**src/rtl/booth_pkg.sv**
```systemverilog
// booth_pkg: shared types and constants for the sequential Booth multiplier.
//   state_t   : FSM state encoding (IDLE=0, CALC=1, DONE=2)
//   BOOTH_ADD : {Q[0],q-1} pair that adds the multiplicand
//   BOOTH_SUB : {Q[0],q-1} pair that subtracts the multiplicand
package booth_pkg;

    typedef enum logic [1:0] {
        IDLE = 2'd0,
        CALC = 2'd1,
        DONE = 2'd2
    } state_t;

    localparam logic [1:0] BOOTH_ADD = 2'b01;
    localparam logic [1:0] BOOTH_SUB = 2'b10;

endpackage

```
**src/rtl/booth_step.sv**
```systemverilog
// booth_step: one combinational radix-2 Booth iteration.
//   acc    in  N+1 : accumulator (one guard bit above the operand width)
//   q      in  N   : multiplier / low product register
//   qm1    in  1   : bit shifted out of q on the previous iteration
//   m      in  N   : multiplicand, already extended to N bits
//   acc_nx out N+1 : accumulator after add/sub and arithmetic shift
//   q_nx   out N   : q after the shift
//   qm1_nx out 1   : new q-1 (old q[0])
module booth_step
    import booth_pkg::*;
#(
    parameter int N = 9
) (
    input  logic [N:0]   acc,
    input  logic [N-1:0] q,
    input  logic         qm1,
    input  logic [N-1:0] m,
    output logic [N:0]   acc_nx,
    output logic [N-1:0] q_nx,
    output logic         qm1_nx
);

    logic [N:0] m_ext;
    logic [N:0] sum;

    // Guard bit keeps -M representable when M is the most negative value.
    assign m_ext = {m[N-1], m};

    always_comb begin
        sum = acc;
        case ({q[0], qm1})
            BOOTH_ADD: sum = acc + m_ext;
            BOOTH_SUB: sum = acc - m_ext;
            default:   sum = acc;
        endcase
    end

    // Arithmetic right shift of {sum, q, qm1}.
    assign acc_nx = {sum[N], sum[N:1]};
    assign q_nx   = {sum[0], q[N-1:1]};
    assign qm1_nx = q[0];

endmodule

```
**src/rtl/booth_mult_seq.sv**
```systemverilog
// booth_mult_seq: sequential radix-2 Booth multiplier, signed or unsigned
// per transaction, WIDTH-bit operands (4..32), 2*WIDTH-bit product.
//   clk    in  1         : system clock, rising edge
//   rst    in  1         : synchronous active-high reset
//   valid  in  1         : operand request, taken only while ready=1
//   sgn    in  1         : 1 = signed, 0 = unsigned, captured with operands
//   A      in  WIDTH     : multiplicand
//   B      in  WIDTH     : multiplier
//   ready  out 1         : high in IDLE
//   done   out 1         : one-cycle pulse when Y is updated
//   Y      out 2*WIDTH   : product, held until the next done
//   estado out 8         : state encoding (only with BOOTH_DEBUG_EN)
//   Q_LSB  out 2         : {Q[0],q-1}     (only with BOOTH_DEBUG_EN)
// Optional feature macro: BOOTH_DEBUG_EN.
// Latency: done/Y appear in the cycle after edge N+1, N = WIDTH+1,
// counting the acceptance edge as edge 0.
module booth_mult_seq
    import booth_pkg::*;
#(
    parameter int WIDTH = 8
) (
    input  logic               clk,
    input  logic               rst,
    input  logic               valid,
    input  logic               sgn,
    input  logic [WIDTH-1:0]   A,
    input  logic [WIDTH-1:0]   B,
    output logic               ready,
    output logic               done,
    output logic [2*WIDTH-1:0] Y
`ifdef BOOTH_DEBUG_EN
    ,
    output logic [7:0]         estado,
    output logic [1:0]         Q_LSB
`endif
);

    localparam int N  = WIDTH + 1;
    localparam int CW = $clog2(N + 1);

    state_t         state, state_nx;
    logic [N-1:0]   m;
    logic [N-1:0]   q;
    logic [N:0]     acc;
    logic           qm1;
    logic [CW-1:0]  cnt;

    logic [N:0]     acc_nx;
    logic [N-1:0]   q_nx;
    logic           qm1_nx;
    logic           accept;

    booth_step #(.N(N)) u_step (
        .acc    (acc),
        .q      (q),
        .qm1    (qm1),
        .m      (m),
        .acc_nx (acc_nx),
        .q_nx   (q_nx),
        .qm1_nx (qm1_nx)
    );

    assign ready  = (state == IDLE);
    assign accept = ready && valid;

    always_comb begin
        state_nx = state;
        case (state)
            IDLE: if (valid) state_nx = CALC;
            CALC: if (cnt == CW'(1)) state_nx = DONE;
            DONE: state_nx = IDLE;
            default: state_nx = IDLE;
        endcase
    end

    always_ff @(posedge clk) begin
        if (rst) begin
            state <= IDLE;
            m     <= '0;
            q     <= '0;
            acc   <= '0;
            qm1   <= 1'b0;
            cnt   <= '0;
            Y     <= '0;
            done  <= 1'b0;
        end else begin
            state <= state_nx;
            done  <= 1'b0;
            if (accept) begin
                // One extra bit: sign copy for signed, zero for unsigned.
                m   <= {sgn & A[WIDTH-1], A};
                q   <= {sgn & B[WIDTH-1], B};
                acc <= '0;
                qm1 <= 1'b0;
                cnt <= CW'(N);
            end else if (state == CALC) begin
                acc <= acc_nx;
                q   <= q_nx;
                qm1 <= qm1_nx;
                cnt <= cnt - 1'b1;
            end else if (state == DONE) begin
                // Product fits in 2*WIDTH bits in either mode.
                Y    <= {acc[WIDTH-2:0], q};
                done <= 1'b1;
            end
        end
    end

`ifdef BOOTH_DEBUG_EN
    assign estado = {6'd0, state};
    assign Q_LSB  = {q[0], qm1};
`endif

endmodule

```
**config.mk**
```make
export PLATFORM = ihp-sg13g2
export DESIGN_NAME = booth_mult_seq
export DESIGN_NICKNAME = d
export VERILOG_FILES = /design/src/rtl/booth_pkg.sv /design/src/rtl/booth_step.sv /design/src/rtl/booth_mult_seq.sv
export SDC_FILE = /design/constraint.sdc
export NUM_CORES = 1
export LEC_CHECK = 0
export BUFFER_PORTS_ARGS = -buffer_cell sg13g2_buf_2
export CORE_MARGIN = 24
export CORE_UTILIZATION = 50
export CTS_CLUSTER_SIZE = 6
export DETAILED_ROUTE_END_ITERATION = 8
export GPL_ROUTABILITY_DRIVEN = 0
export GPL_TIMING_DRIVEN = 0
export PLACE_DENSITY = 0.72
export SKIP_LAST_GASP = 1
export SLEW_MARGIN = 20
export SYNTH_ARGS = -nofsm -noshare
export SYNTH_HDL_FRONTEND = slang
export SYNTH_SLANG_ARGS = --single-unit
```
**constraint.sdc**
```tcl
create_clock -name clk -period 3.35 [get_ports clk]
set_input_delay 0.67 -clock clk [delete_from_list [all_inputs] [get_ports clk]]
set_output_delay 0.67 -clock clk [all_outputs]
set_load 0.02 [all_outputs]
```
==> reports/metrics.sh, run 1 <==
FINAL.PERIOD_UTILIZATION=0.678
NUMBER_OF_MAX_FANOUT_VIOLATIONS_IN_THE_FINAL_REPORT=0
CTS.SINK_COUNT=51
LARGEST_FAMILY_OF_LOGIC_CELLS_BY_SYNTHESIZED_AREA='simple AND/OR/NAND/NOR gates'
CTS-ROOT-BUF='buf_4'
SYNTH_SEQUENTIAL_AREA_RATIO=0.473
SYNTH-COMPOUND-AREA-SHARE=0.170
DR_WL_METAL3_UM=4900
FMAX_MHz=440
WORST-PATH-BUF-INV=2
MAX_STAGE_DELAY_NS=0.28
NUMBER_OF_HOLD_SLACK_VIOLATIONS_IN_THE_FINAL_TIMING_REPORT=0
TOTAL_POWER_mW=1.34
CORE_AREA_UM2=10100
CTS.REPORTEDPATHS.CLKPINSLEW_NS=0.05
TIMING.SETUP.TNS_NS=0
ROUTE.DETAILED.WL_PER_INST_UM=22.9
YS.WARNINGS.COUNT=1
POWER.SWITCHING_uW=292
YS_SEQ_ELEMENTS=51
DRIVE_ABOVE_1_SHARE=0.107
TIMING.CRITICAL_PATH.SLOWEST_STAGE_CELL='dfrbpq_1'
P_COMB_FRAC=0.162
WORST-SETUP-PATH-TYPE='flop to flop'
ROUTED.TOP_LAYER='Metal5'
PORT_BUFFERS=37
SLEW_VIOL_FINAL=0
WORST-ENDPOINT-REQUIRED_NS=3.44
CP_MAX_FO=8
ROUTED_VIA_DENSITY=5.77
GRT_MAX_DEGREE=9
CP_CELL_SEQUENCE='nor2b_2 > buf_2 > buf_1 > a21oi_1 > xor2_1 > nand2_1 > a221oi_1 > o21ai_1 > and2_1 > a21o_1 > a21o_1 > a221oi_1'
CTS_TREE='built'
MOST_USED_CELLS_IN_THE_LAYOUT_EXCLUDING_FILL_AND_TAP_CELLS='nand2_1, dfrbpq_1, tiehi, a21oi_1, buf_2'
YOSYS.AREA_SHARE.SIMPLE=0.277
FP.DIEH_UM=151
NUMBER_OF_MAXIMUM_CAPACITANCE_CONSTRAINT_VIOLATIONS=0
POST_CTS.RESIZED_INSTANCES=0
DRC=0
PLACED_AREA_UM2=6090
CELLINTERNALPOWER_mW=1.04
FINAL_PERIOD_MINUS_WORST_SETUP_SLACK_NS=2.27
METAL4WIRELENGTH_UM=448
SLEW_HEADROOM=0.865
YS_TYPES=27
CLOCK_PATH_BUFFERS=2
SUM_OF_NET_HALF_PERIMETERS_AFTER_DETAILED_PLACEMENT_UM=8790
MOSTFREQUENTLAYOUTCELL='nand2_1'
STATUS='complete, no violations'
TOTAL_LEAKAGE_POWER_nW=258
WORST_SETUP_PATH_START_KIND='flop'
AREA_GROWTH_PCT=18.3
FIRST_GLOBAL_VIAS=2831
METAL2WIRELENGTH_UM=5540
FINISH.UTILIZATION=0.619
FP.DIEW_UM=151
POWER_PER_CELL_AREA_nW_PER_UM2=214
GRT_SETUP_UNREPAIRED='false'
CTS_BUFFERS=9
MAPPEDNETLISTAREA_UM2=5280
FINAL_DESIGN_AREA_NO_FILL_UM2=6250
POWER.SHARE.SEQUENTIAL=0.656
DRT-PASS1-ITER-COUNT=4
SYNTH.MUX.AREA_FRACTION=0
HOLD_WS_NS=0.299
ANTENNA_FOUND_INITIAL=0
INITIALDRTVIOLATIONCOUNT=123
FLOORPLAN.ROWS=26
H-TREE-DEPTH=3
FP.DIEAREA_UM2=22700
CTS_HOLD_BUF=0
WIRELENGTH_UM=10900
DETAILROUTE.VIA_COUNT=2747
GR_USAGE_TOTAL=0.0700
SYN_AREA_CELL_UM2=14.7
FINALSETUPVIOLATIONS=0
PATH_DELAY_FAMILY='compound AO/OA/AOI/OAI gates'
NUM_ANTENNA_CELLS=0
ENDPOINT_KIND='flop'
WORST_CLOCK_SKEW_NS=0.00842
HOLD_PATH.CLASS='flop to flop'
POST_CTS.REPAIR.SETUP_BUFFERS=0
INITIAL_UTILIZATION=0.523
POWER_FRAC_CLOCK=0.182
CRIT_ARRIVAL_NS=2.37
VDD_IR_DROP_MAX_uV=2720
TIMING_WORST_SLEW_PIN_VALUE_NS=0.338
IOS=38
TAPCELLCOUNT=0
CLK_LATENCY_NS=0.24
FINISH.NET_COUNT=493
SW_FRAC_OF_TOTAL=0.218
SYNTH_CELLS=360
GRT_FIRST_PASS_WIRELENGTH_UM=17700
SYNTHXORXNORAREAFRAC=0.0495
GRT-OVFL-TOTAL=0
NUMBER_OF_NETS_STILL_FAILING_ANTENNA_CHECKS_AFTER_ROUTING=0
-- cell usage after synthesis --
cell,instances,share of area
a21o_1,8,0.019
a21oi_1,51,0.088
a21oi_2,1,0.0027
a221oi_1,5,0.014
a22oi_1,11,0.023
and2_1,7,0.012
and3_1,3,0.0072
buf_1,14,0.019
buf_2,2,0.0034
dfrbpq_1,51,0.47
inv_1,6,0.0062
nand2_1,83,0.11
nand2b_1,8,0.014
nand2b_2,1,0.0027
nand3_1,9,0.015
nand3b_1,2,0.0048
nor2_1,31,0.043
nor2b_1,8,0.014
nor2b_2,1,0.0024
nor3_1,17,0.029
nor4_1,1,0.0021
o21ai_1,14,0.024
or3_1,5,0.012
or4_1,2,0.0055
tiehi,1,0.0014
xnor2_1,14,0.038
xor2_1,4,0.011
-- registers in the layout (all words and copies together), names as in the netlist --
register,flops
q,9
acc,9
qm1,1
m,9
done,1
state,2
cnt,4
Y,16
-- layer usage --
metal | vias up | global-route usage
Metal5 | - | 0
Metal4 | 2 | 0.00247
Metal3 | 73 | 0.110
Metal2 | 1225 | 0.175
Metal1 | 1447 | -
-- kinds of logic (layout without fill, tap and decap cells) --
logic type,count (synthesis),after routing
buf+inv,22,88
xor+xnor,18,18
compound gates,90,90
flops,51,51
other cells,1,51
simple gates,178,178
-- layout make-up --
type | instances | area, um2
Tie cell | 51 | 370
Clock inverter | 5 | 27.2
Timing Repair Buffer | 52 | 445
Inverter | 6 | 32.7
Multi-Input combinational cell | 286 | 2630
Buffer | 16 | 120
Sequential cell | 51 | 2500
Clock buffer | 9 | 131
Fill cell | 574 | 3850
-- final timing paths --
kind | startpoint | slack, ns | to | cells past startpoint
min reg2reg | Y[1] | 0.30 | Y[1] | 2
max | q[0] | 1.08 | acc[7] | 12
min | Y[1] | 0.30 | Y[1] | 2
max reg2reg | q[0] | 1.08 | acc[7] | 12
-- worst register-to-register path, stage by stage, from the launching register on --
cell      delay, ns
dfrbpq_1       0.28
nor2b_2        0.20
buf_2          0.13
buf_1          0.17
a21oi_1        0.08
xor2_1         0.17
nand2_1        0.10
a221oi_1       0.24
o21ai_1        0.25
and2_1         0.14
a21o_1         0.13
a21o_1         0.11
a221oi_1       0.13
-- power groups by stage --
stage	combinational (mW)	clock (mW)	sequential [mW]
after floorplan	0.159	0	0.883
after global placement	0.201	0	0.888
after detailed placement	0.213	0	0.889
after CTS	0.214	0.251	0.877
after global routing	0.244	0.275	0.879
final	0.217	0.243	0.877
-- per-stage QoR --
| stage | setup WS (ns) | instances |
|---|---|---|
| floorplan | 1.54 | 410 |
| global placement | 1.26 | 447 |
| CTS | 1.10 | 476 |
| detailed placement | 1.13 | 462 |
| finish | 1.08 | 476 |
| global route | 0.850 | 476 |
Power figures use the tool's default switching activity.
==> run 2: changes to the inputs <==
Settings changed: PLACE_DENSITY 0.72 to 0.74.
Clock period 3.35 ns to 2 ns, I/O delays scaled along.
==> run 2 against run 1 <==
Effect of this change:
- the run now ends with setup timing unresolved
- via count increased by 6.8%
- sequential share of layout area fell by 1.7 points
- non-clock buffer count grew 31
- critical path type unchanged
- largest cell class unchanged
==> reports/metrics.sh, run 2 (synthesized netlist as in run 1, its figures left out) <==
STATUS='finished, violations left'
VIOLATIONS='setup timing'
SLEW_HEADROOM=0.852
CTS.SINK_COUNT=51
AREA_GROWTH_PCT=23.8
FINALSETUPVIOLATIONS=1
FINAL_PERIOD_MINUS_WORST_SETUP_SLACK_NS=2.02
TOTAL_LEAKAGE_POWER_nW=247
NUM_ANTENNA_CELLS=0
RR_WORST_DEPTH=14
TIMING_WORST_SLEW_PIN_VALUE_NS=0.370
GRT_MAX_DEGREE=9
LARGEST_REG_FLOPS=16
FP.DIEW_UM=151
DETAILROUTE.VIA_COUNT=2935
DRT-PASS1-ITER-COUNT=4
H-TREE-DEPTH=3
GR_USAGE_TOTAL=0.0705
MOSTFREQUENTLAYOUTCELL='nand2_1'
CORE_AREA_UM2=10100
NUMBER_OF_HOLD_SLACK_VIOLATIONS_IN_THE_FINAL_TIMING_REPORT=0
TOTAL_POWER_mW=2.32
GRT_USE_METAL2=0.178
NFILLCELLS=540
VDD_IR_DROP_MAX_uV=5190
GRT-OVFL-TOTAL=0
HOLD-PATH-CELL-COUNT=2
CP_MAX_FO=6
PLACED_AREA_UM2=6090
INITIAL_UTILIZATION=0.523
DRIVE_ABOVE_1_SHARE=0.126
POWER_FRAC_CLOCK=0.175
FP.DIEAREA_UM2=22700
CTS.REPORTEDPATHS.CLKPINSLEW_NS=0.05
CTS_BUFFERS=9
NUMBER_OF_MAXIMUM_CAPACITANCE_CONSTRAINT_VIOLATIONS=0
NUMPLACEDINSTANCES=462
ANTENNA_FOUND_INITIAL=0
GROUTE.LAYER.METAL3.USAGE=0.110
NUMBER_OF_NETS_STILL_FAILING_ANTENNA_CHECKS_AFTER_ROUTING=0
PORT_BUFFERS=37
TAPCELLCOUNT=0
FINALWORSTSETUPSLACK_NS=-0.0240
FP.DIEH_UM=151
CRIT_ARRIVAL_NS=2.12
USE_METAL4=0.00226
WIRELENGTH_UM=11500
P_COMB_FRAC=0.190
FINAL_DESIGN_AREA_NO_FILL_UM2=6540
MOST_USED_CELLS_IN_THE_LAYOUT_EXCLUDING_FILL_AND_TAP_CELLS='nand2_1, buf_1, tiehi, a21oi_1, dfrbpq_1'
FINISH.UTILIZATION=0.648
WORST-ENDPOINT-REQUIRED_NS=2.10
FIN_CELLS=507
WORST-SETUP-PATH-TYPE='flop to flop'
REGISTER_AREA_UM2=2500
CTS_TREE='built'
FINISH.NET_COUNT=524
SETUP_WS_PRE_CTS_NS=-0.239
SLEW_VIOL_FINAL=0
INITIALDRTVIOLATIONCOUNT=176
CTS-ROOT-BUF='buf_4'
CRIT-REG2REG-LAUNCH='q[0]'
FIRST_GLOBAL_VIAS=2856
ROUTED_VIA_DENSITY=5.79
MULTIINPUTGATEAREA_UM2=2660
NUMBER_OF_MAX_FANOUT_VIOLATIONS_IN_THE_FINAL_REPORT=0
GRT_FIRST_PASS_WIRELENGTH_UM=17900
SW_FRAC_OF_TOTAL=0.224
POWER_PER_CELL_AREA_nW_PER_UM2=354
GRT_SETUP_UNREPAIRED='true'
FLOORPLAN.ROWS=26
CLK_LATENCY_NS=0.24
POWER.SHARE.SEQUENTIAL=0.635
R2R_SLACK_NS=-0.02
ROUTE.DETAILED.WL_PER_INST_UM=22.7
CLOCK_PATH_BUFFERS=2
POWER.SWITCHING_uW=520
HOLD-PATH-ENDPOINT='Y[4]'
CRITICAL_PATH.REG2REG.ENDPOINT='acc[7]'
WORST_CLOCK_SKEW_NS=0.00826
DRC=0
IOS=38
CELLINTERNALPOWER_mW=1.80
GRT-BUSIEST-LAYER='Metal2'
HOLD_PATH.CLASS='flop to flop'
ENDPOINT_KIND='flop'
LARGEST_REGISTER='Y'
WORST_SETUP_PATH_START_KIND='flop'
FINAL.PERIOD_UTILIZATION=1.01
MIN-DELAY-START='Y[4]'
FMAX_MHz=494
SUM_OF_NET_HALF_PERIMETERS_AFTER_DETAILED_PLACEMENT_UM=8690
## run 2: cell types whose count changed in the layout (fill, tap and decap cells not counted)
cell,previous run,this run
a21o_1,8,7
a21o_2,0,1
buf_1,29,56
buf_2,39,41
buf_4,9,10
buf_8,0,1
dfrbpq_1,51,48
dfrbpq_2,0,3
nor2_1,31,30
nor2_2,0,1
nor3_1,17,13
nor3_2,0,4
## run 2: layer usage
layer | wire (um) | vias up
Metal5 | 64 | -
Metal4 | 533 | 6
Metal3 | 5020 | 113
Metal2 | 5880 | 1299
Metal1 | - | 1517
## run 2: timing repair
item / CTS / global route
setup buffers: 15 / 16
hold buffers: 0 / 0
setup endpoints to repair: 4 / 5
pin swaps: 3 / 12
resized for setup: 3 / 12
## run 2: power by group through the flow
stage	registers, mW	logic, mW	clock network, mW
5_1_grt	1.47	0.490	0.457
3_3_place_gp	1.49	0.336	0
3_5_place_dp	1.49	0.359	0
2_1_floorplan	1.48	0.267	0
6_report	1.47	0.441	0.407
4_1_cts	1.47	0.396	0.418
## run 2: critical path: stages (launching register included)
cell and delay [ns]:
dfrbpq_2 0.23, nor2b_2 0.17, buf_1 0.10, nor2_1 0.04
a22oi_1 0.12, a21o_1 0.17, a21o_1 0.13, a221oi_1 0.09
buf_2 0.11, o21ai_1 0.16, buf_1 0.13, and3_1 0.16
nor2_2 0.05, a21o_1 0.11, a221oi_1 0.14
## run 2: worst max path at each step
| stage | startpoint | end | slack [ns] | cells after the start |
|---|---|---|---|---|
| after global placement | q[0] | acc[7] | -0.07 | 11 |
| final | q[0] | acc[7] | -0.02 | 14 |
| after global routing | q[0] | acc[7] | -0.15 | 14 |
| after CTS | q[0] | acc[7] | 0.01 | 13 |
| after detailed placement | q[0] | acc[7] | -0.24 | 12 |
| after floorplan | q[0] | acc[7] | 0.19 | 11 |
## run 2: area by class of cell
| cell class | instances | area share |
|---|---|---|
| clock buffers | 9 | 0.0200 |
| flip-flops and latches | 51 | 0.383 |
| plain buffers | 16 | 0.0183 |
| inverters | 6 | 0.00499 |
| tie cells | 51 | 0.0566 |
| repair buffers | 83 | 0.107 |
| multi-input cells | 286 | 0.407 |
| clock inverters | 5 | 0.00416 |
## run 2: per-stage QoR
step | hold slack [ns] | TNS [ns]
after floorplan | 0.284 | 0
after global placement | 0.286 | -0.104
after detailed placement | 0.290 | -0.756
after CTS | 0.304 | 0
after global routing | 0.311 | -0.533
final | 0.302 | -0.0240
==> run 3: changes to the inputs <==
Settings changed: PLACE_DENSITY 0.74 to 0.72, TNS_END_PERCENT set to 30.
Clock period 2 ns to 2.07 ns, I/O delays scaled along.
==> run 3 against run 2 <==
Effect of this change:
- the run now ends clean
- sequential cell count unchanged
- die area unchanged
- critical path depth decreased by 2
- core utilization decreased by 1.2 points
- combinational power decreased by 11%
- critical endpoint unchanged
- largest power group unchanged
==> reports/metrics.sh, run 3 (synthesized netlist as in run 1, its figures left out) <==
CORE_AREA_UM2=10100
TOTAL_POWER_mW=2.21
WORST-ENDPOINT-REQUIRED_NS=2.17
POWER.SHARE.SEQUENTIAL=0.643
PORT_BUFFERS=37
TAPCELLCOUNT=0
FINISH.NET_COUNT=511
WORST-SETUP-PATH-TYPE='flop to flop'
FP.DIEH_UM=151
WORST_SETUP_PATH_START_KIND='flop'
POWER_PER_CELL_AREA_nW_PER_UM2=344
FINAL_PERIOD_MINUS_WORST_SETUP_SLACK_NS=1.96
CRITPATHMOSTFREQUENTCELL='a21o_1'
MOST_USED_CELLS_IN_THE_LAYOUT_EXCLUDING_FILL_AND_TAP_CELLS='nand2_1, tiehi, a21oi_1'
NUMBER_OF_NETS_STILL_FAILING_ANTENNA_CHECKS_AFTER_ROUTING=0
IOS=38
DRIVE_ABOVE_1_SHARE=0.126
FLOORPLAN.ROWS=26
CP_CELL_SEQUENCE='nor2b_2 > buf_1 > o21ai_1 > a21o_1 > and2_1 > a221oi_1 > nor3_1 > a21o_2 > and2_1 > a21o_1 > a21o_1 > a221oi_1'
MIN-DELAY-START='Y[1]'
SW_FRAC_OF_TOTAL=0.222
CRITICAL_PATH.REG2REG.ENDPOINT='acc[7]'
LARGEST_REGISTER='Y'
CTS-ROOT-BUF='buf_4'
CTS_BUFFERS=9
CTS.REPORTEDPATHS.CLKPINSLEW_NS=0.05
INITIALDRTVIOLATIONCOUNT=133
ROUTE.DETAILED.WL_PER_INST_UM=22.7
POWER_FRAC_CLOCK=0.179
SUM_OF_NET_HALF_PERIMETERS_AFTER_DETAILED_PLACEMENT_UM=8790
GR_USAGE_TOTAL=0.0703
CTS.SINK_COUNT=51
H-TREE-DEPTH=3
AREA_GROWTH_PCT=21.5
NUMBER_OF_MAXIMUM_CAPACITANCE_CONSTRAINT_VIOLATIONS=0
DETAILROUTE.VIA_COUNT=2798
SLEW_HEADROOM=0.868
FINALSETUPVIOLATIONS=0
DRT-PASS1-ITER-COUNT=4
FP.DIEAREA_UM2=22700
ANTENNA_FOUND_INITIAL=0
POWER.SWITCHING_uW=490
NUMBER_OF_HOLD_SLACK_VIOLATIONS_IN_THE_FINAL_TIMING_REPORT=0
CLOCK_PATH_BUFFERS=2
FMAX_MHz=509
LARGEST_REG_FLOPS=16
CP_MAX_FO=6
HOLD-PATH-CELL-COUNT=2
MAX_STAGE_DELAY_NS=0.23
HOLD_PATH.CLASS='flop to flop'
ENDPOINT_KIND='flop'
FINISH.UTILIZATION=0.636
MOSTFREQUENTLAYOUTCELL='nand2_1'
VDD_IR_DROP_MAX_uV=4360
FINAL.PERIOD_UTILIZATION=0.949
TIMING_WORST_SLEW_PIN_VALUE_NS=0.331
NUMBER_OF_MAX_FANOUT_VIOLATIONS_IN_THE_FINAL_REPORT=0
NFILLCELLS=568
CRIT-REG2REG-LAUNCH='q[0]'
ROUTED_VIA_DENSITY=5.66
NUM_ANTENNA_CELLS=0
FIRST_GLOBAL_VIAS=2847
FP.DIEW_UM=151
R2R_SLACK_NS=0.11
CLK_LATENCY_NS=0.24
TIMING.CRITICAL_PATH.SLOWEST_STAGE_CELL='dfrbpq_2'
PATH_DELAY_FAMILY='compound AO/OA/AOI/OAI gates'
DRC=0
P_COMB_FRAC=0.177
STATUS='complete, no violations'
WORST_CLOCK_SKEW_NS=0.00745
REGISTER_AREA_UM2=2500
MULTIINPUTGATEAREA_UM2=2640
GRT-OVFL-TOTAL=0
WIRELENGTH_UM=11200
CELLINTERNALPOWER_mW=1.72
CTS_TREE='built'
INITIAL_UTILIZATION=0.523
TOTAL_LEAKAGE_POWER_nW=250
GRT_FIRST_PASS_WIRELENGTH_UM=17700
HOLD-PATH-ENDPOINT='Y[1]'
SLEW_VIOL_FINAL=0
WORST-PATH-BUF-INV=1
CRIT_ARRIVAL_NS=2.06
RR_WORST_DEPTH=12
GRT_MAX_DEGREE=9
-- run 3: changes by cell type in the layout (fill, tap and decap cells not counted), sizes merged --
cell	previous run	this run
buf	108	95
-- run 3: tightest hold or removal path, cell delays in order (launching register included) --
cell,delay [ns]
dfrbpq_1,0.18
nand2_1,0.03
a21oi_1,0.05
-- run 3: worst max path at each step --
stage	startpoint	to	slack, ns	cells after the start
after detailed placement	q[0]	acc[7]	-0.15	12
final	q[0]	acc[7]	0.11	12
after global placement	q[0]	acc[7]	-0.02	11
after floorplan	q[0]	acc[7]	0.26	11
after global routing	q[0]	acc[7]	-0.02	12
after CTS	q[0]	acc[6]	-0.0008	13
-- run 3: power by group through the flow --
stage	logic [mW]	registers [mW]	clock network [mW]
floorplan	0.258	1.43	0
global placement	0.325	1.44	0
detailed placement	0.344	1.44	0
CTS	0.357	1.42	0.406
global route	0.438	1.42	0.444
finish	0.392	1.42	0.396
-- run 3: repair_timing --
action / CTS / global route
pin swaps: 1 / 8
endpoints found under the setup margin: 3 / 4
hold buffers: 0 / 0
setup buffers: 3 / 15
endpoints found under the hold margin: 0 / 0
gates resized for setup: 1 / 10
-- run 3: area by class of cell --
| cell class | count | share of cell area |
|---|---|---|
| buffer | 16 | 0.0187 |
| inverter | 6 | 0.00509 |
| multi-input combinational | 286 | 0.411 |
| sequential | 51 | 0.390 |
| timing repair buffer | 70 | 0.0927 |
| clock inverter | 5 | 0.00424 |
| clock buffer | 9 | 0.0204 |
| tie | 51 | 0.0577 |
-- run 3: through the flow --
step | setup WS, ns | TNS [ns] | cell area (um2) | std cells | hold slack, ns
floorplan | 0.261 | 0 | 5650 | 410 | 0.284
global placement | -0.0197 | -0.0197 | 5980 | 447 | 0.285
detailed placement | -0.150 | -0.306 | 6090 | 462 | 0.289
CTS | -0.000816 | -0.000816 | 6270 | 479 | 0.303
global route | -0.0216 | -0.0289 | 6420 | 494 | 0.319
finish | 0.105 | 0 | 6420 | 494 | 0.299
-- run 3: layer usage --
layer	track usage	vias to the layer above	routed length [um]
Metal1	-	1480	-
Metal2	0.175	1254	5830
Metal3	0.111	64	4950
Metal4	0.00247	0	419
Metal5	0	-	0
